$ cat config.mk
export PLATFORM = asap7
export DESIGN_NAME = rob_commit
export DESIGN_NICKNAME = d
export VERILOG_FILES = /design/src/rtl/rob_commit_pkg.sv /design/src/rtl/rob_ptr.sv /design/src/rtl/rob_commit.sv
export SDC_FILE = /design/constraint.sdc
export NUM_CORES = 1
export LEC_CHECK = 0
export BUFFER_PORTS_ARGS = -buffer_cell BUFx2_ASAP7_75t_R
export CORE_MARGIN = 2.5
export CORE_UTILIZATION = 58
export CORNER = WC
export CTS_CLUSTER_DIAMETER = 30
export CTS_CLUSTER_SIZE = 12
export DETAILED_ROUTE_END_ITERATION = 6
export GPL_ROUTABILITY_DRIVEN = 1
export PLACE_DENSITY = 0.79
export RECOVER_POWER = 100
export SLEW_MARGIN = 10
export SYNTH_ARGS = -nofsm -noshare
export SYNTH_HDL_FRONTEND = slang
export SYNTH_SLANG_ARGS = --single-unit
$ cat constraint.sdc
# times in ps, capacitances in fF
create_clock -name clk_i -period 820 [get_ports clk_i]
set_clock_uncertainty 20 [all_clocks]
set_input_delay 41 -clock clk_i [delete_from_list [all_inputs] [get_ports clk_i]]
set_output_delay 41 -clock clk_i [all_outputs]
set_load 1 [all_outputs]
$ cat src/rtl/rob_commit_pkg.sv
// Shared sizing constants for the rob_commit reorder buffer and its pointer pair.
package rob_commit_pkg;
  localparam int RRF_SEL = 6;
  localparam int RRF_NUM = 2 ** RRF_SEL;
  localparam int REG_SEL = 5;
  localparam int PTR_W   = RRF_SEL + 1;
endpackage

$ cat src/rtl/rob_ptr.sv
// Head/tail pointer pair with wrap bit; derives occupancy, full and empty.
// Optional ROB_FLUSH_EN adds a flush input that collapses tail onto the new head.
module rob_ptr
  import rob_commit_pkg::*;
(
  input  logic             clk_i,
  input  logic             reset_n_i,
  input  logic             head_inc,
  input  logic             tail_inc,
`ifdef ROB_FLUSH_EN
  input  logic             flush,
`endif
  output logic [PTR_W-1:0] head,
  output logic [PTR_W-1:0] tail,
  output logic [PTR_W-1:0] count,
  output logic             full,
  output logic             empty
);
  logic [PTR_W-1:0] head_reg, tail_reg;
  logic [PTR_W-1:0] head_next, tail_next;

  // The extra MSB acts as the wrap bit, so plain modular arithmetic yields count.
  always_comb begin
    head_next = head_reg + PTR_W'(head_inc);
    tail_next = tail_reg + PTR_W'(tail_inc);
`ifdef ROB_FLUSH_EN
    if (flush) tail_next = head_next;
`endif
  end

  always_ff @(posedge clk_i or negedge reset_n_i) begin
    if (!reset_n_i) begin
      head_reg <= '0;
      tail_reg <= '0;
    end else begin
      head_reg <= head_next;
      tail_reg <= tail_next;
    end
  end

  assign head  = head_reg;
  assign tail  = tail_reg;
  assign count = tail_reg - head_reg;
  assign full  = (count == PTR_W'(RRF_NUM));
  assign empty = (count == '0);
endmodule

$ cat src/rtl/rob_commit.sv
// In-order reorder-buffer commit engine driving the ARF/rename commit interface.
// Optional macro ROB_FLUSH_EN adds flush_i (clear all entries, tail = head).
module rob_commit
  import rob_commit_pkg::*;
(
  input  logic               clk_i,
  input  logic               reset_n_i,
`ifdef ROB_FLUSH_EN
  input  logic               flush_i,
`endif
  input  logic               dp_alloc_i,
  input  logic               dp_dst_en_i,
  input  logic [REG_SEL-1:0] dp_dst_num_i,
  output logic [RRF_SEL-1:0] dp_rrftag_o,
  output logic               rob_full_o,
  output logic [RRF_SEL:0]   rob_count_o,
  input  logic               ex_done_i,
  input  logic [RRF_SEL-1:0] ex_rrftag_i,
  output logic               commit_valid_o,
  output logic               completed_we_o,
  output logic [REG_SEL-1:0] completed_dst_num_o,
  output logic [RRF_SEL-1:0] completed_dst_rrftag_o
);
  logic [PTR_W-1:0]   head, tail, count;
  logic               full, empty;
  logic [RRF_SEL-1:0] head_idx, tail_idx;
  logic               alloc_fire, done_fire, commit_fire, flush;
  logic [RRF_NUM-1:0] valid_reg, finished_reg, dst_en_reg;
  logic [REG_SEL-1:0] dst_num_reg [RRF_NUM];

`ifdef ROB_FLUSH_EN
  assign flush = flush_i;
`else
  assign flush = 1'b0;
`endif

  assign head_idx = head[RRF_SEL-1:0];
  assign tail_idx = tail[RRF_SEL-1:0];

  // Full is judged on the pre-commit count, so a same-cycle retire never frees a slot early.
  assign alloc_fire  = dp_alloc_i && !full && !flush;
  assign done_fire   = ex_done_i && !flush && valid_reg[ex_rrftag_i]
                       && !(alloc_fire && (ex_rrftag_i == tail_idx));
  assign commit_fire = !empty && valid_reg[head_idx] && finished_reg[head_idx];

  rob_ptr u_ptr (
    .clk_i     (clk_i),
    .reset_n_i (reset_n_i),
    .head_inc  (commit_fire),
    .tail_inc  (alloc_fire),
`ifdef ROB_FLUSH_EN
    .flush     (flush),
`endif
    .head      (head),
    .tail      (tail),
    .count     (count),
    .full      (full),
    .empty     (empty)
  );

  generate
    for (genvar gi = 0; gi < RRF_NUM; gi++) begin : g_entry
      logic               valid_q, finished_q, dst_en_q;
      logic [REG_SEL-1:0] dst_num_q;

      // Allocation and commit never target the same slot: that needs full or empty.
      always_ff @(posedge clk_i or negedge reset_n_i) begin
        if (!reset_n_i) begin
          valid_q    <= 1'b0;
          finished_q <= 1'b0;
          dst_en_q   <= 1'b0;
          dst_num_q  <= '0;
        end else if (flush) begin
          valid_q    <= 1'b0;
          finished_q <= 1'b0;
        end else if (alloc_fire && (tail_idx == RRF_SEL'(gi))) begin
          valid_q    <= 1'b1;
          finished_q <= 1'b0;
          dst_en_q   <= dp_dst_en_i;
          dst_num_q  <= dp_dst_num_i;
        end else if (commit_fire && (head_idx == RRF_SEL'(gi))) begin
          valid_q    <= 1'b0;
          finished_q <= 1'b0;
        end else if (done_fire && (ex_rrftag_i == RRF_SEL'(gi))) begin
          finished_q <= 1'b1;
        end
      end

      assign valid_reg[gi]    = valid_q;
      assign finished_reg[gi] = finished_q;
      assign dst_en_reg[gi]   = dst_en_q;
      assign dst_num_reg[gi]  = dst_num_q;
    end
  endgenerate

  assign dp_rrftag_o            = tail_idx;
  assign rob_full_o             = full;
  assign rob_count_o            = count;
  assign commit_valid_o         = commit_fire;
  assign completed_dst_rrftag_o = head_idx;
  assign completed_dst_num_o    = dst_num_reg[head_idx];
  assign completed_we_o         = commit_fire && dst_en_reg[head_idx]
                                  && (dst_num_reg[head_idx] != '0);
endmodule

==> reports/qor.yml, run 1 <==
detailed_routing:
  drt_wl_total_um: 14300
  drt_first_pass_iters: 5
  vias_per_cell: 8.96
  drc_errors: 0
  wire_per_inst_um: 3.35
  dr_wl_m4_um: 3160
  route.m3.wl_um: 6810
  vias: 38200
  drt_iter0_drc: 1391
  antenna_left: 0
  m2_length_um: 3730
clock_network:
  clock_latency_ps: 150
  cts_buffers: 49
  clkTransAtPathRegs_ps: 18
  clkSinkCount: 526
  clock_path_buffers: 3
  ctsRootBufferMaster: "BUFx8"
  htreeDepth: 2
  cts_tree: "done"
floorplanning:
  die_area_sq_mm: 0.00110
  coreArea_sq_um: 782
  die_height_um: 33.2
  io_pins: 43
  initial_utilization_pct: 59.0
  fp.dieW_um: 33.2
  num_rows: 103
timing:
  setup_violations: 317
  fmax_mhz: 1150
  worstMarginPinSlew_ps: 497
  timing.final.crit_share_pct: 106
  setup_slack_ps: -46.6
  rsz0062_at_grt: "true"
  slew_viol_final: 493
  min_period_ps: 867
  hold_viol_final: 0
  fin_setup_tns_ps: -3758
  slew_headroom_pct: -55.3
power:
  power_density_mw_per_mm2: 5710
  power_w: 0.00309
  leakagePower_nw: 5670
  ir_drop_uv: 3740
critical_path:
  cp_cell_sequence: "BUFx6f -> BUFx4f -> BUFx6f -> NAND2x1 -> OA211x2 -> OR3x1 -> OA211x2 -> OR3x1 -> AND3x1 -> OR2x2 -> OA211x2 -> BUFx3"
  cp_max_fo: 46
  worstSetupPathType: "reg -> out"
  crit_required_ps: 759
  worst_path_max_delay_cell: "DFFASRHQNx1"
  end_kind: "output port"
  crit_family: "simple AND/OR/NAND/NOR gates"
  cp_num_buf_inv: 4
  slowest_delay_ps: 85
  arrival_ps: 806
  startpoint_type: "flip-flop"
  path_common_cell: "OA211x2"
placed_design:
  globalplace.congestion: 0.634
  hpwl_um: 8960
  port_buffers: 42
  post-place-ws_ps: -4.39
  place_area_sq_um: 486
yosys:
  yosysTopAreaCellShare_pct: 43.2
  syn_area_per_cell_sq_um: 0.141
  yosysWarnings: 1
  yosysTopAreaCell: "DFFASRHQNx1"
  yosysUniqueCellTypes: 43
  netlist_area_sq_um: 461
  ys_seq_elements: 526
  synth_ff_type: "DFFASRHQNx1"
  postSynthCellCount: 3279
  async_reset_ff_share_pct: 100
  ys_seq_area_share_pct: 43.2
  yosys-top-cells-area: "DFFASRHQNx1 (43%), AND3x1 (8.3%), OA211x2 (7.6%)"
final_layout:
  top_register: "g_entry.dst_num_q"
  drive_gt1_share_pct: 29.2
  final_nets: 4017
  regArea_sq_um: 199
  multi_input_area_sq_um: 227
  design_area_sq_um: 542
  largest_reg_flops: 320
  nFillCells: 3707
  n_antenna_cell: 0
  syn_to_final_growth_pct: 17.4
global_routing:
  grt_pass1_wl_um: 19300
  track_usage_pct: 14.1
  grt_pass1_vias: 30700
  grt_max_degree: 92
  grt_overflow_total: 0
run_status:
  violations: "slew limit, setup timing"
  status: "complete, but fails checks"
job:
  max_cap_violations: 0
hold_path:
  min_path_type: "in -> reg"
repair_timing:
| action | CTS | global route |
|---|---|---|
| endpoints found under the setup margin | 8 | 402 |
| pin swaps | 20 | 158 |
| endpoints found under the hold margin | 127 | 0 |
| setup buffers | 20 | 155 |
| hold buffers | 24 | 0 |
| cloned | 15 | 32 |
worst min-delay path, delay by kind of cell:
kind / cells / cell delay, ps
AO/OA/AOI/OAI: 1 / 26
buffers and inverters: 4 / 115
AND/OR/NAND/NOR: 1 / 21
logic make-up after synthesis:
kind of cell | count (synthesis) | synth area share, %
AND/OR/NAND/NOR | 1115 | 22.7
AO/OA/AOI/OAI | 957 | 24.6
buffers and inverters | 651 | 8.51
flip-flops | 526 | 43.2
XOR/XNOR | 26 | 0.916
adder cells (fa/ha/maj) | 3 | 0.101
other | 1 | 0.00948
power breakdown:
| group | switching (W) | internal (W) | total, W |
|---|---|---|---|
| Combinational | 0.000891 | 0.000777 | 0.00167 |
| Sequential | 0.000106 | 0.000768 | 0.000875 |
| Clock | 0.000227 | 0.000316 | 0.000543 |
cell usage after synthesis (all sizes together) (2+ instances only):
cell	count
AOI21	194
OA21	36
OAI21	67
INV	354
OR3	40
OA221	52
AO21	233
DFFASRHQN	526
XOR2	10
NOR2	19
OA211	302
OR4	9
AOI211	2
AND3	438
MAJ	2
OA33	56
AND5	28
OR2	8
AND2	81
XNOR2	16
AO31	10
NAND2	368
NAND3	10
AND4	114
BUF	297
final cells by class:
class,count,area share [%]
Clock buffer,51,2.86
Clock inverter,1,0.0700
Inverter,354,2.90
Multi-Input combinational cell,2102,42.0
Sequential cell,526,36.8
Tap cell,258,1.39
Tie cell,526,4.25
Timing Repair Buffer,441,9.72
layout by cell type, fill, tap and decap left out, types with 19 or more instances in the layout:
cell type	synthesis	routed
AND4x1	113	113
AND2x2	81	79
AOI21x1	194	194
BUFx3	38	57
DFFASRHQNx1	526	526
OA21x2	36	36
OR3x1	40	40
AND5x2	0	22
OA33x2	56	56
OAI21x1	67	67
NAND2x2	51	60
INVx1	349	343
BUFx6f	4	67
AND3x1	438	438
NOR2x1	19	19
BUFx2	248	230
OA211x2	302	302
OA221x2	52	52
TIEHIx1	1	526
NAND2x1	317	309
BUFx16f	0	50
AO21x1	229	228
BUFx12f	6	65
stage by stage:
step	utilization (%)	instances	hold WS, ps
5_1_grt	69.2	4259	7.42
3_3_place_gp	62.1	3962	53.5
2_1_floorplan	-	3804	-7.25
6_report	69.2	4259	12.9
4_1_cts	65.5	4073	6.41
3_5_place_dp	62.1	3962	50.8
routing by layer:
layer / part of all wire (%) / global-route usage [%]
M3: 48 / 28.3
M4: 22 / 6.67
M6: 0.25 / 0.0383
M7: 0.091 / 0.120
M2: 26 / 31.3
M5: 3.6 / 2.95
final timing paths:
path                                               from                        to  slack (ps)  depth (start not counted)
worst max-delay path                      u_ptr.head[1]            completed_we_o         -47                         12
worst min-delay path                        dp_dst_en_i       g_entry[6].dst_en_q          13                          6
worst max register to register            u_ptr.head[0]    g_entry[46].finished_q         -30                         18
worst min register to register  g_entry[1].dst_num_q[2]   g_entry[1].dst_num_q[2]          65                          1
max in group asynchronous                     reset_n_i  g_entry[25].dst_num_q[1]         518                          5
min in group asynchronous                     reset_n_i  g_entry[62].dst_num_q[1]          84                          5
Note: power is estimated with default switching activity, not from simulation.
==> run 2: changes to the inputs <==
Settings changed: CORE_ASPECT_RATIO from default to 1.1, CORE_UTILIZATION 58 to 57, PLACE_DENSITY 0.79 to 0.78, SYNTH_HIERARCHICAL from default to 1, SYNTH_MINIMUM_KEEP_SIZE from default to 0.
==> reports/qor.yml, run 2 <==
run_status:
  status: "complete, but fails checks"
  violations: "slew limit, setup timing"
critical_path:
  r2r_slack_ps: -24
  arrival_ps: 791
  cp_cell_sequence: "INVx6 -> BUFx12f -> BUFx16f -> BUFx16f -> NAND2x1 -> OA211x2 -> OA33x2 -> AO21x1 -> AND4x2 -> OR5x1 -> AND3x2 -> BUFx3"
  startpoint_type: "flip-flop"
  path_common_cell: "BUFx16f"
  worst_path_max_delay_cell: "DFFASRHQNx1"
  cp_max_fo: 12
  end_kind: "output port"
  slowest_delay_ps: 117
  worstSetupPathType: "reg -> out"
  crit_required_ps: 759
detailed_routing:
  antenna_left: 0
  wire_per_inst_um: 2.96
  drt_first_pass_iters: 5
  drt_wl_total_um: 11900
  vias_per_cell: 8.33
  drc_errors: 0
  drt_iter0_drc: 985
  vias: 33400
yosys:
  postSynthCellCount: 3191
  synth_ff_type: "DFFASRHQNx1"
  syn_area_per_cell_sq_um: 0.136
  netlist_top_cells_count: "DFFASRHQNx1 (526), AO21x1 (465), INVx1 (354)"
  netlist_area_sq_um: 435
  yosysUniqueCellTypes: 48
  ys_seq_area_share_pct: 45.8
  yosysWarnings: 33
  async_reset_ff_share_pct: 100
  yosysTopAreaCell: "DFFASRHQNx1"
  yosysTopAreaCellShare_pct: 45.8
  yosys-top-cells-area: "DFFASRHQNx1 (46%), AO21x1 (9.3%), OA211x2 (8.0%)"
  ys_seq_elements: 526
  yosysMostFrequentCell: "DFFASRHQNx1"
power:
  power_density_mw_per_mm2: 6010
  leakagePower_nw: 5030
  ir_drop_uv: 2890
clock_network:
  clock_latency_ps: 145
  ctsRootBufferMaster: "BUFx8"
  clkTransAtPathRegs_ps: 19
  clkSinkCount: 526
  clock_path_buffers: 3
  cts_tree: "done"
  cts_buffers: 49
  htreeDepth: 2
floorplanning:
  num_rows: 106
  io_pins: 43
  fp.dieW_um: 31.4
  coreArea_sq_um: 753
  die_area_sq_mm: 0.00107
  die_height_um: 34.0
  initial_utilization_pct: 57.8
timing:
  worstMarginPinSlew_ps: 554
  rsz0062_at_grt: "true"
  hold_viol_final: 0
  slew_headroom_pct: -73.2
  setup_violations: 19
  timing.final.crit_share_pct: 104
  slew_viol_final: 500
  setup_slack_ps: -32.0
  holdWs_ps: 14.2
  min_period_ps: 852
  fmax_mhz: 1170
final_layout:
  drive_gt1_share_pct: 24.9
  n_antenna_cell: 0
  final_nets: 3766
  largest_reg_flops: 320
  design_area_sq_um: 491
  final_cell_mix: "DFFASRHQNx1 (526), TIEHIx1 (526), AO21x1 (461)"
  nFillCells: 3900
  syn_to_final_growth_pct: 12.8
  top_register: "g_entry.dst_num_q"
placed_design:
  globalplace.congestion: 0.624
  post-place-ws_ps: -0.896
  place_area_sq_um: 459
  port_buffers: 42
  hpwl_um: 7440
global_routing:
  track_usage_pct: 12.8
  grt_max_degree: 76
  grt_pass1_wl_um: 17200
  grt_overflow_total: 0
  grt_pass1_vias: 28600
hold_path:
  min_path_type: "in -> reg"
job:
  max_cap_violations: 0
[run 2: changes by cell type after synthesis, moves of 52 or more]
| cell | delta |
|---|---|
| AOI21x1 | -194 |
| OA221x2 | -52 |
| NOR2x1 | +292 |
| AO21x1 | +236 |
| AND4x1 | -102 |
| AND3x1 | -262 |
[run 2: what timing repair did]
| action | 4_1_cts | 5_1_grt |
|---|---|---|
| setup endpoints to repair | 17 | 395 |
| hold endpoints to repair | 307 | 0 |
| cloned | 33 | 4 |
| hold buffers | 24 | 0 |
| setup buffers | 13 | 2 |
| pin swaps | 6 | 19 |
[run 2: metal layers]
layer	wire length [um]	vias up	track usage [%]
M1	-	11300	-
M2	3410	18500	28.0
M3	6120	3341	27.8
M4	2060	282	3.97
M5	312	6	2.26
M6	6	0	0
M7	0	-	0
[run 2: cells by family (layout without fill, tap and decap cells)]
family                     after synthesis  after routing  share of synthesized area (%)
DFF                                    526            526                           45.8
and+or+nand+nor                       1077           1077                           21.9
xor gates and xnor gates                30             30                           1.11
adders and majority gates                2              2                         0.0770
buffers and inverters                  627            661                           8.95
AOI/OAI and AO/OA                      927            928                           22.1
other                                    2            526                         0.0201
[run 2: worst max-delay path, delay by kind of cell (launching register included)]
family | cells | cell delay [ps]
buffers and inverters | 5 | 169
and+or+nand+nor | 4 | 176
DFF | 1 | 117
AOI/OAI and AO/OA | 3 | 159
[run 2: area by class of cell]
class,count,area [sq um],share of cell area (%)
multi-input combinational,2037,200,40.7
sequential,526,199,40.6
inverter,362,16.4,3.34
clock buffer,51,15.5,3.15
clock inverter,1,0.379,0.0772
timing repair buffer,247,29.0,5.90
tap,266,7.76,1.58
tie,526,23.0,4.68
[run 2: final timing paths]
| check | endpoint | depth (start not counted) | startpoint |
|---|---|---|---|
| setup / recovery | completed_we_o | 12 | u_ptr/head[0] |
| hold / removal | g_entry[41].dst_num_q[2] | 3 | dp_dst_num_i[2] |
| min in group asynchronous | g_entry[19].dst_num_q[4] | 5 | reset_n_i |
| setup reg to reg | u_ptr/head[5] | 19 | u_ptr/head[0] |
| max in group asynchronous | g_entry[7].dst_num_q[0] | 5 | reset_n_i |
| hold reg to reg | g_entry[48].valid_q | 1 | g_entry[48].valid_q |
[run 2: stage by stage]
stage          utilization [%]  cells  power (W)  setup TNS [ps]
2_1_floorplan                -   3715    0.00208           -19.8
3_3_place_gp              60.9   3889    0.00222               0
3_5_place_dp              60.9   3889    0.00224          -0.896
4_1_cts                   64.8   4010    0.00291            -112
5_1_grt                   65.3   4016    0.00303            -943
6_report                  65.3   4016    0.00295            -199
[run 2: power breakdown]
group	internal [W]	switching, W
Sequential	0.000892	0.000154
Combinational	0.000711	0.000653
Clock	0.000316	0.000224
Total	0.00192	0.00103
